**src/rtl/uart_rx_pixel.sv**
```systemverilog
`default_nettype none
// ============================================================================
//  Module   : uart_rx_pixel
//  Purpose  : 8N1 UART receiver that rebuilds a serial image frame and emits
//             it as PIX_W-bit pixels, one strobe per pixel with its address.
//             The first received byte holds the frame MSBs. Pixels are
//             re-packed through a small accumulator.
//  Ports    : clk        - system clock, rising edge
//             rst_n      - asynchronous active-low reset
//             bit_in     - UART RX line, idle high, asynchronous to clk
//             pix_valid  - one-cycle pixel strobe
//             pix_data   - pixel value, held until the next strobe
//             pix_addr   - pixel index 0..N_PIX-1, held until the next strobe
//             frame_done - one-cycle pulse alongside the last pixel strobe
//             frame_err  - sticky error (bad stop bit or inter-byte timeout)
//             busy       - high while a frame is partially received
//  Revision : 1.0 - initial release
// ============================================================================
module uart_rx_pixel #(
    parameter int CLKS_PER_BIT = 434,
    parameter int PIX_W        = 18,
    parameter int N_PIX        = 784,
    parameter int TIMEOUT      = 16 * CLKS_PER_BIT
) (
    input  logic             clk,
    input  logic             rst_n,
    input  logic             bit_in,
    output logic             pix_valid,
    output logic [PIX_W-1:0] pix_data,
    output logic [9:0]       pix_addr,
    output logic             frame_done,
    output logic             frame_err,
    output logic             busy
);

    localparam int C_N_BYTES = (N_PIX * PIX_W) / 8;
    localparam int C_TMR_W   = $clog2(CLKS_PER_BIT);
    localparam int C_IDLE_W  = $clog2(TIMEOUT);
    localparam int C_BCNT_W  = $clog2(C_N_BYTES + 1);
    localparam int C_FILL_W  = $clog2(PIX_W + 8 + 1);
    localparam int C_CAT_W   = PIX_W + 8;

    localparam logic [C_TMR_W-1:0]  C_HALF_M1  = C_TMR_W'(CLKS_PER_BIT / 2 - 1);
    localparam logic [C_TMR_W-1:0]  C_BIT_M1   = C_TMR_W'(CLKS_PER_BIT - 1);
    localparam logic [C_IDLE_W-1:0] C_TO_M1    = C_IDLE_W'(TIMEOUT - 1);
    localparam logic [9:0]          C_LAST_PIX = 10'(N_PIX - 1);
    localparam logic [C_FILL_W-1:0] C_PIX_W    = C_FILL_W'(PIX_W);
    localparam logic [C_FILL_W-1:0] C_BYTE_W   = C_FILL_W'(8);

    typedef enum logic [1:0] {
        S_IDLE  = 2'd0,
        S_START = 2'd1,
        S_DATA  = 2'd2,
        S_STOP  = 2'd3
    } state_t;

    state_t              r_state;
    state_t              w_state_next;
    logic                r_sync1;
    logic                r_sync2;
    logic [C_TMR_W-1:0]  r_tmr;
    logic [2:0]          r_bit_idx;
    logic [7:0]          r_shift;
    logic                r_byte_stb;
    logic [C_IDLE_W-1:0] r_idle_cnt;
    logic [C_BCNT_W-1:0] r_byte_cnt;
    logic [9:0]          r_pix_cnt;
    logic [PIX_W-1:0]    r_acc;
    logic [C_FILL_W-1:0] r_fill;

    logic                w_start_det;
    logic                w_bit_smp;
    logic                w_stop_ok;
    logic                w_stop_bad;
    logic                w_timeout;
    logic [C_CAT_W-1:0]  w_cat;
    logic [C_FILL_W-1:0] w_fill_sum;
    logic [C_FILL_W-1:0] w_fill_rem;
    logic                w_emit;
    logic [PIX_W-1:0]    w_pixel;

    // Two-flop synchronizer; resets to the idle (high) line level.
    always_ff @(posedge clk or negedge rst_n) begin
        if (!rst_n) begin
            r_sync1 <= 1'b1;
            r_sync2 <= 1'b1;
        end else begin
            r_sync1 <= bit_in;
            r_sync2 <= r_sync1;
        end
    end

    // ---------------- RX state machine ----------------
    always_ff @(posedge clk or negedge rst_n) begin
        if (!rst_n) r_state <= S_IDLE;
        else        r_state <= w_state_next;
    end

    always_comb begin
        w_state_next = r_state;
        w_start_det  = 1'b0;
        w_bit_smp    = 1'b0;
        w_stop_ok    = 1'b0;
        w_stop_bad   = 1'b0;
        unique case (r_state)
            S_IDLE: begin
                if (!r_sync2) begin
                    w_start_det  = 1'b1;
                    w_state_next = S_START;
                end
            end
            S_START: begin
                // A line back high at mid start bit is a glitch, not a byte.
                if (r_tmr == C_HALF_M1) w_state_next = r_sync2 ? S_IDLE : S_DATA;
            end
            S_DATA: begin
                if (r_tmr == C_BIT_M1) begin
                    w_bit_smp = 1'b1;
                    if (r_bit_idx == 3'd7) w_state_next = S_STOP;
                end
            end
            S_STOP: begin
                if (r_tmr == C_BIT_M1) begin
                    w_state_next = S_IDLE;
                    w_stop_ok    = r_sync2;
                    w_stop_bad   = !r_sync2;
                end
            end
            default: w_state_next = S_IDLE;
        endcase
    end

    // Bit timer restarts on every state change and every data-bit sample.
    always_ff @(posedge clk or negedge rst_n) begin
        if (!rst_n) begin
            r_tmr      <= '0;
            r_bit_idx  <= '0;
            r_shift    <= '0;
            r_byte_stb <= 1'b0;
        end else begin
            r_byte_stb <= w_stop_ok;
            if (r_state == S_IDLE || w_state_next != r_state || w_bit_smp) r_tmr <= '0;
            else                                                          r_tmr <= r_tmr + C_TMR_W'(1);
            if (r_state == S_IDLE) r_bit_idx <= '0;
            else if (w_bit_smp)    r_bit_idx <= r_bit_idx + 3'd1;
            // LSB arrives first, so shift in from the top.
            if (w_bit_smp) r_shift <= {r_sync2, r_shift[7:1]};
        end
    end

    // ---------------- Inter-byte timeout ----------------
    // Start detection outranks expiry, so a byte arriving on the last idle
    // clock keeps the frame alive.
    assign w_timeout = busy && (r_state == S_IDLE) && !w_start_det && (r_idle_cnt == C_TO_M1);

    always_ff @(posedge clk or negedge rst_n) begin
        if (!rst_n)                        r_idle_cnt <= '0;
        else if (w_start_det || !busy)     r_idle_cnt <= '0;
        else if (r_state == S_IDLE)        r_idle_cnt <= (r_idle_cnt == C_TO_M1) ? '0 : r_idle_cnt + C_IDLE_W'(1);
    end

    // ---------------- Pixel packing ----------------
    // Fewer than PIX_W valid bits remain in r_acc between bytes, so its low
    // PIX_W bits plus the new byte always hold every pending bit.
    assign w_cat      = {r_acc, r_shift};
    assign w_fill_sum = r_fill + C_BYTE_W;
    assign w_emit     = (w_fill_sum >= C_PIX_W);
    assign w_fill_rem = w_fill_sum - C_PIX_W;
    assign w_pixel    = PIX_W'(w_cat >> w_fill_rem);
    assign busy       = (r_byte_cnt != '0);

    always_ff @(posedge clk or negedge rst_n) begin
        if (!rst_n) begin
            pix_valid  <= 1'b0;
            pix_data   <= '0;
            pix_addr   <= '0;
            frame_done <= 1'b0;
            frame_err  <= 1'b0;
            r_byte_cnt <= '0;
            r_pix_cnt  <= '0;
            r_acc      <= '0;
            r_fill     <= '0;
        end else begin
            pix_valid  <= 1'b0;
            frame_done <= 1'b0;
            if (r_byte_stb) begin
                r_byte_cnt <= r_byte_cnt + C_BCNT_W'(1);
                r_acc      <= w_cat[PIX_W-1:0];
                r_fill     <= w_fill_sum;
                if (w_emit) begin
                    pix_valid <= 1'b1;
                    pix_data  <= w_pixel;
                    pix_addr  <= r_pix_cnt;
                    r_fill    <= w_fill_rem;
                    r_pix_cnt <= r_pix_cnt + 10'd1;
                    if (r_pix_cnt == C_LAST_PIX) begin
                        frame_done <= 1'b1;
                        r_pix_cnt  <= '0;
                        r_byte_cnt <= '0;
                        r_acc      <= '0;
                        r_fill     <= '0;
                    end
                end
            end else if (w_timeout) begin
                r_byte_cnt <= '0;
                r_pix_cnt  <= '0;
                r_acc      <= '0;
                r_fill     <= '0;
            end
            if (w_stop_bad || w_timeout) frame_err <= 1'b1;
        end
    end

endmodule
`default_nettype wire

```
**config.mk**
```make
export PLATFORM = ihp-sg13g2
export DESIGN_NAME = uart_rx_pixel
export DESIGN_NICKNAME = d
export VERILOG_FILES = /design/src/rtl/uart_rx_pixel.sv
export SDC_FILE = /design/constraint.sdc
export NUM_CORES = 1
export LEC_CHECK = 0
export BUFFER_PORTS_ARGS = -buffer_cell sg13g2_buf_1
export CAP_MARGIN = 5
export CORE_AREA = 17 17 123 231
export CTS_CLUSTER_DIAMETER = 40
export DETAILED_ROUTE_END_ITERATION = 8
export DIE_AREA = 0 0 140 248
export PLACE_DENSITY = 0.66
export SYNTH_ARGS = -nofsm -noshare
export SYNTH_HDL_FRONTEND = slang
export SYNTH_SLANG_ARGS = --single-unit
```
**constraint.sdc**
```tcl
create_clock -name clk -period 1.4 [get_ports clk]
set_input_delay 0.14 -clock clk [delete_from_list [all_inputs] [get_ports clk]]
set_output_delay 0.14 -clock clk [all_outputs]
set_load 0.03 [all_outputs]
```
==> results of run 1 <==
[power by group]
| part | total, mW | switching [mW] | internal (mW) |
|---|---|---|---|
| Clock | 2.57 | 0.863 | 1.71 |
| Sequential | 4.53 | 0.0758 | 4.46 |
| Combinational | 0.191 | 0.107 | 0.0835 |
| Total | 7.30 | 1.05 | 6.25 |
[registers in the layout (all words and copies together) (netlist names), 8 cells and up]
signal / flops
r_shift: 8
pix_addr: 10
r_pix_cnt: 10
r_idle_cnt: 13
pix_data: 18
r_tmr: 9
r_byte_cnt: 11
r_acc: 18
[cell usage in the layout (no fill, tap or decap), drive strengths merged]
cell type,count
dfrbpq,112
a22oi,17
nand3b,8
a21o,3
o21ai,80
mux4,20
buf,150
nand3,35
nand4,22
a221oi,3
a21oi,36
nor4,7
dlygate4sd3,1
mux2,19
xnor2,6
and3,1
xor2,9
or4,3
nand2b,1
or2,5
or3,5
nor3,11
and2,19
nand2,65
nor2,33
and4,3
nor2b,8
inv,37
[worst paths after layout]
check                               from            end  slack [ns]  depth (start not counted)
max                        r_idle_cnt[0]   r_pix_cnt[8]        0.12                          7
min                              r_sync1        r_sync2        0.19                          0
max reg2reg                r_idle_cnt[0]   r_pix_cnt[8]        0.12                          7
min reg2reg                      r_sync1        r_sync2        0.19                          0
max in group asynchronous          rst_n       r_acc[1]        0.73                          3
min in group asynchronous          rst_n  r_idle_cnt[8]        0.29                          1
[cells in the mapped netlist, drive strengths merged]
cell type / number
buf: 46
nor4: 7
or2: 5
or4: 3
nand3: 35
mux4: 20
a21oi: 36
dfrbpq: 112
nand2b: 1
nand4: 22
inv: 37
and4: 3
and3: 1
a21o: 3
xnor2: 6
a22oi: 17
xor2: 9
nand2: 65
a221oi: 3
and2: 19
mux2: 19
or3: 5
nor3: 11
nor2: 33
nand3b: 8
o21ai: 80
nor2b: 8
[worst max-delay path, stage by stage (launching register included)]
cell and delay (ns):
dfrbpq_1 0.25, nand3_1 0.13, buf_1 0.14, nor2_2 0.07, buf_1 0.16, and4_1 0.22, o21ai_1 0.08, a21o_1 0.12
[kinds of logic after synthesis]
| logic type | Yosys count | share of synthesized area [%] |
|---|---|---|
| buffers and inverters | 83 | 6.61 |
| AND/OR/NAND/NOR | 226 | 19.2 |
| flip-flops | 112 | 50.1 |
| XOR/XNOR | 15 | 1.99 |
| AO/OA/AOI/OAI | 139 | 12.1 |
| multiplexers | 39 | 10.1 |
[through the flow]
step                cells  hold WS, ns  power, mW
floorplan             614        0.184       4.68
global placement      692        0.186       4.75
detailed placement    692        0.187       4.76
CTS                   710        0.195       7.34
global route          719        0.206       7.49
finish                719        0.194       7.30
[metal layers]
layer / vias to the layer above / share of wire [%]
Metal4: 2 / 2.3
Metal5: - / 0.16
Metal1: 2500 / -
Metal2: 2141 / 54
Metal3: 75 / 44
[what timing repair did]
item	in CTS	in global routing
hold buffers	1	0
setup endpoints to repair	0	32
setup buffers	0	9
endpoints found under the hold margin	1	0
resized for setup	0	4
[area by class of cell]
class | count | area [µm²] | share of cell area (%)
flip-flops and latches | 112 | 5490 | 44.4
inverters | 37 | 214 | 1.73
clock buffers | 17 | 749 | 6.07
multi-input cells | 419 | 4760 | 38.5
repair buffers | 134 | 1140 | 9.23
==> results.md, run 1 <==
- Headroom to the max-slew limit came out at 87.3%.
- Entering global routing, the biggest net connects 17 pins.
- In this run, CTS created clock tree buffers numbering 17.
- The remaining antenna violation count is 0.
- The layout has around 1.2k filler cells.
- The count of standard-cell rows is 56.
- The number of flip-flops and latches in the synthesized netlist is approximately 110.
- The max-slew violation total from the final report is 0.
- For the pin with the worst max-slew slack, the measured transition is approximately 0.32 ns.
- The worst hold-check path type is register to register.
- The total of endpoints with negative setup slack in the final report is 0.
- The overall via count from detail_route is approximately 4.7k.
- The global routing stage identified its most utilized layer as Metal2.
- The average wire length per cell after detail routing is about 25 µm.
- The hold violation total from the final report is 0.
- The number of max-capacitance violations reported is 0.
- For this run, design rule violations remaining after detail routing come to 0.
- Dividing the final minimum period by the clock period gives 91.2%.
- The run finished, with violations left.
- Clock-pin slew was measured on the worst setup and hold paths at approximately 0.03 ns.
- The fraction of Metal4 tracks used by global routing is less than 1%.
- The core region is approximately 0.022 mm².
- The total of warnings raised by yosys is 1.
- Timing analysis after detailed placement gives a worst setup slack of 0.0674 ns.
- The CTS tree is done.
- The number of global-route vias before repair is approximately 4.8k.
- In this run the deepest clock path goes through 2 buffers.
- The fraction of the core area covered by cells at the end of the flow is a little under three fifths.
- For the worst-skew pair, the clock arrives at the later sink with an insertion delay of approximately 0.30 ns.
- The distinct cell type count of the synthesized netlist is 38.
- The placed cell area is ~0.012 mm².
- The synthesized design devotes to its leading area cell type approximately half of total area.
- The maximum level of the CTS H-tree is 4.
- Cells with a size suffix above 1 make up about 8.5% of the layout.
- Summing the sequential cell areas from Yosys gives 50.1% of the chip area.
- The number of antenna violations at the first check in global routing is 0.
- The Metal2 usage in global routing is 18.8%.
- Based on the critical path, the design can be clocked at up to roughly 780 MHz.
- During I/O placement, the number of pins put on the boundary was 35.
- The kind of start point of the critical path is a register.
- The final antenna diode count is 0.
- The synthesized design spends more area on one cell type than any other, namely dfrbpq_1.
- The synthesis-to-finish area growth is 12.7%.
- The congestion estimate from routability-driven global placement came to 0.444.
- Synthesis produced 614 cells.
- The number of nets handed over by synthesis was slightly above 600.
- The Metal3 demand-to-capacity share in global routing is between 10% and 20%.
- Data arrives at the worst endpoint at around 1.5 ns.
- The number of well taps is 0.
- The aggregate global-route resource usage is ~7.3%.
- The starting DRC count in detailed routing is between 300 and 400.
- Clock tree synthesis found a total of about 110 sinks.
- The floorplan step defined a die boundary enclosing around 0.035 mm².
- The final reports fail on fanout limit.
- The average instance in the mapped netlist occupies approximately 18 µm².
- The final critical path time including I/O delays and setup is 1.28 ns.
- The minimum setup slack in the final design is 0.123 ns.
- Detailed placement finished with a half-perimeter wire length of around 13000 µm.
- Summing every instance area after synthesis gives 0.0110 mm².
- The power density over the cells is 591 mW/mm².
- The first-pass GRT wire length is 29500 µm.
- On the final layout, the worst clock skew is roughly 0.0061 ns.
- The category of the most critical setup path is register to register.
- Once the floorplan was initialized, standard cells occupied 49.0% of the core.
- Wire segments on Metal3 add up to ~7800 µm in the final route.
- The remaining global-route overflow is 0.
- The number of search-and-repair iterations in the first detailed-routing pass is 4.
- Summed over all nets, wire length on Metal4 after detailed routing comes to roughly 410 µm.
- In the final timing run, aggregate negative setup slack is 0 ns.
- The analysis attributes to cell leakage a power of 697 nW.
- The required time of the critical path is 1.58 ns.
- Setup repair after global routing left no endpoint under its margin.
- From left edge to right edge, the die measures between 100 and 150 µm.
- Wires add up to around 18000 µm.
- The finished cells cover 0.0123 mm².
- Across the VDD grid, the largest voltage drop is 10.8 mV.
- From bottom edge to top edge, the die measures roughly 250 µm.
- In this run the tool buffered the top-level ports with 34 buffer cells.
- Of all nets on the critical path, the largest fanout is 8.
- The number of nets in the final layout is 724.
- Yosys attributes the largest share of cell area to dfrbpq_1 50%, mux4_1 7.0%, o21ai_1 6.6%, nand2_1 4.2%, mux2_1 3.1%.
- The clock tree root buffer cell is buf_8.
- The routed via count divided by cell count is roughly 6.6.
- In the final routing, the length of wire on Metal2 measures approximately 9600 µm.
- The worst setup path is captured at a register.
- The number of max-fanout violations in the final report is 1.
Power figures use the tool's default switching activity.
==> inputs of run 2 (changes only) <==
--- a/config.mk
+++ b/config.mk
@@ -8,10 +8,12 @@
 export BUFFER_PORTS_ARGS = -buffer_cell sg13g2_buf_1
 export CAP_MARGIN = 5
 export CORE_AREA = 17 17 123 231
+export CTS_BUF_LIST = sg13g2_buf_16
 export CTS_CLUSTER_DIAMETER = 40
 export DETAILED_ROUTE_END_ITERATION = 8
 export DIE_AREA = 0 0 140 248
 export PLACE_DENSITY = 0.66
+export RECOVER_POWER = 50
 export SYNTH_ARGS = -nofsm -noshare
 export SYNTH_HDL_FRONTEND = slang
 export SYNTH_SLANG_ARGS = --single-unit
==> results.md, run 2 (synthesis gave the netlist of run 1 again) <==
- The run finished, with violations left.
- The checks that failed: fanout limit.
- The number of max-capacitance violations reported was 0 (unchanged).
- The number of nets in the final layout came to 724 (unchanged).
- The global placer's final weighted congestion is 0.444 (unchanged).
- The worst setup slack after placement is 0.0674 ns (unchanged).
- The maximum level of the CTS H-tree is 4 (unchanged).
- The number of max-fanout violations in the final report is 1 (unchanged).
- The total I/O pin count is 35 (unchanged).
- The residual DRC count was 0 (unchanged).
- The library cell used most frequently in the layout, excluding fill and tap cells, is buf_1.
- The clock latency at the later pin of the worst-skew pair was 0.22 ns (-0.08 ns).
- The maximum VDD drop is 10.8 mV (-0.33%).
- The most prevalent standard cell on the critical path is buf_2.
- The number of port buffers is 34 (unchanged).
- The number of buffers created by CTS is 17 (unchanged).
- The placed cell area is 0.0115 mm² (unchanged).
- The library cells used most frequently in the layout, excluding fill and tap cells, are 117 x buf_1, 111 x dfrbpq_1, 80 x o21ai_1.
- The total wire length is 17800 µm (-0.26%).
- The fraction of the core area covered by cells at the end of the flow is 55.2% (-0.057 points).
- The worst hold path stage count was 0 (unchanged).
- The number of antenna violations at the first check in global routing is 0 (unchanged).
- The overall die height was 248 µm (unchanged).
- The aggregate global-route resource usage is 7.29% (-0.0087 points).
- The headroom to the max-slew limit is 87.4% (about the same).
- The remaining antenna violation count was 0 (unchanged).
- The starting DRC count in detailed routing was 312 (+1.3%).
- The final-layout setup total negative slack was 0 ns (unchanged).
- The overall via count from detail_route is 4710 (-0.17%).
- The area of the die was 0.0347 mm² (unchanged).
- The clock transition at the registers of the reported paths was 0.03 ns (about the same).
- The static leakage came to 697 nW (about the same).
- The internal reg-to-reg setup slack is 0.13 ns (about the same).
- The worst setup path is launched from a register.
- The maximum clock rate was 788 MHz (+0.59%).
- The highest fanout seen on the critical path is 8 (unchanged).
- The total power is 7.34 mW (+0.61%).
- The Metal2 wire length was 9720 µm (+0.93%).
- The worst register-to-register path begins at r_fill[2].
- The core outline area is 0.0224 mm² (unchanged).
- The worst setup path is captured at a register.
- The cell count of the worst reg-to-reg path is 6 (-1).
- The final critical-path share of the clock period is 90.7% (-0.54 points).
- The endpoint of the lowest-slack register-to-register path is pix_data[2].
- The CTS tree is done.
- The area occupied by multi-input gates is 0.00476 mm² (unchanged).
- The power density over the cells came to 595 mW/mm² (+0.71%).
- The total of endpoints with negative setup slack in the final report is 0 (unchanged).
- The clock tree root buffer cell is buf_16.
- Setup repair after global routing left no endpoint under its margin.
- The total instance count after detailed placement came to 692 (unchanged).
- The width of the chip is 140 µm (unchanged).
- The critical path's largest stage delay was 0.26 ns (about the same).
- The maximum number of pins on one net before global-route repair was 17 (unchanged).
- The final critical path time including I/O delays and setup was 1.27 ns (-0.00754 ns).
- The maximum clock path buffer count is 2 (unchanged).
- The minimum setup slack in the final design is 0.131 ns (+0.00754 ns).
- The worst hold path terminates at r_sync2.
- Traced cell by cell, the critical path runs through buf_2 > buf_2 > buf_1 > mux4_1 > a21oi_1 > o21ai_1.
- The count of non-filler cells in the finished layout is 719 (unchanged).
- The count of standard-cell rows is 56 (unchanged).
- The number of well taps is 0 (unchanged).
- The routed wire length on Metal3 is 7740 µm (-0.69%).
- The total half-perimeter wirelength after legalization and detailed placement is 13400 µm (unchanged).
- The slew of the pin with the lowest slew margin is 0.316 ns (-0.00178 ns).
- The worst setup path is of the register to register kind.
- The startpoint of the worst hold path is r_sync1.
- The setup skew after layout was 0.0116 ns (+0.00556 ns).
- The average wire length per cell after detail routing came to 24.8 µm (-0.26%).
- The final design instance area without fill is 0.0123 mm² (-0.10%).
- The number of inserted filler cells in the final layout is 1189 (-0.17%).
- The worst hold-check path type is register to register.
- Compared with the post-synthesis result, the final layout area differs by 12.5%.
- The routed via count divided by cell count is 6.55 (-0.17%).
- The number of global-route vias before repair came to 4759 (-0.021%).
- For this design, the slowest cell found on the critical path is mux4_1.
- The share of post-route cells with drive strength above 1 is 7.37% (-1.1 points).
- The final antenna diode count is 0 (unchanged).
- The critical path data arrival time is 1.37 ns (-0.09 ns).
- The routed length on Metal4 came to 354 µm (-13%).
- The TritonCTS sink count came to 112 (unchanged).
- The remaining global-route overflow is 0 (unchanged).
- The required time of the critical path is 1.50 ns (-0.08 ns).
- The footprint of the flip-flops and latches is 0.00549 mm² (about the same).
- The number of search-and-repair iterations in the first detailed-routing pass is 4 (unchanged).
- The effective utilization at floorplan came to 49.0% (unchanged).
- The first-pass GRT wire length is 29500 µm (about the same).
- The worst hold slack is 0.193 ns (-0.000988 ns).
- The hold violation total from the final report is 0 (unchanged).
- The max-slew violation total from the final report is 0 (unchanged).
- The largest registers in the layout are pix_data x18, r_acc x18, r_idle_cnt x13.
## run 2: power by group
part | switching, mW | total, mW | internal (mW)
logic | 0.107 | 0.185 | 0.0783
registers | 0.0758 | 4.54 | 4.46
clock network | 0.868 | 2.62 | 1.75
total | 1.05 | 7.34 | 6.29
## run 2: layer usage
metal   part of all wire, %  up-vias  GRT usage (%)
Metal5                    0        -              0
Metal4                  2.0        0         0.0395
Metal3                   43       69           11.0
Metal2                   55     2141           18.9
Metal1                    -     2500              -
## run 2: worst max-delay path by stage
stage | cells after the start | slack [ns] | from | end
after floorplan | 10 | 0.23 | r_byte_cnt[4] | r_fill[3]
after global placement | 6 | 0.11 | r_byte_cnt[8] | r_acc[10]
after detailed placement | 7 | 0.07 | r_fill[3] | r_byte_cnt[2]
after CTS | 6 | 0.05 | r_pix_cnt[4] | r_acc[6]
after global routing | 7 | 0.004 | r_idle_cnt[1] | r_acc[6]
final | 6 | 0.13 | r_fill[2] | pix_data[2]
## run 2: cell type report
type / count / area share, %
multi-input combinational: 419 / 38.6
sequential: 112 / 44.5
timing repair buffer: 134 / 8.94
clock buffer: 17 / 6.25
inverter: 37 / 1.74
## run 2: critical path: cells and delay by family (launching register included)
family | cells | cell delay, ns
flip-flops | 1 | 0.20
AO/OA/AOI/OAI | 2 | 0.17
multiplexers | 1 | 0.26
buffers and inverters | 3 | 0.52
## run 2: what timing repair did
action / in CTS / in global routing
hold buffers: 1 / 0
endpoints found under the hold margin: 1 / 0
endpoints found under the setup margin: 0 / 38
resized for setup: 0 / 4
setup buffers: 0 / 9
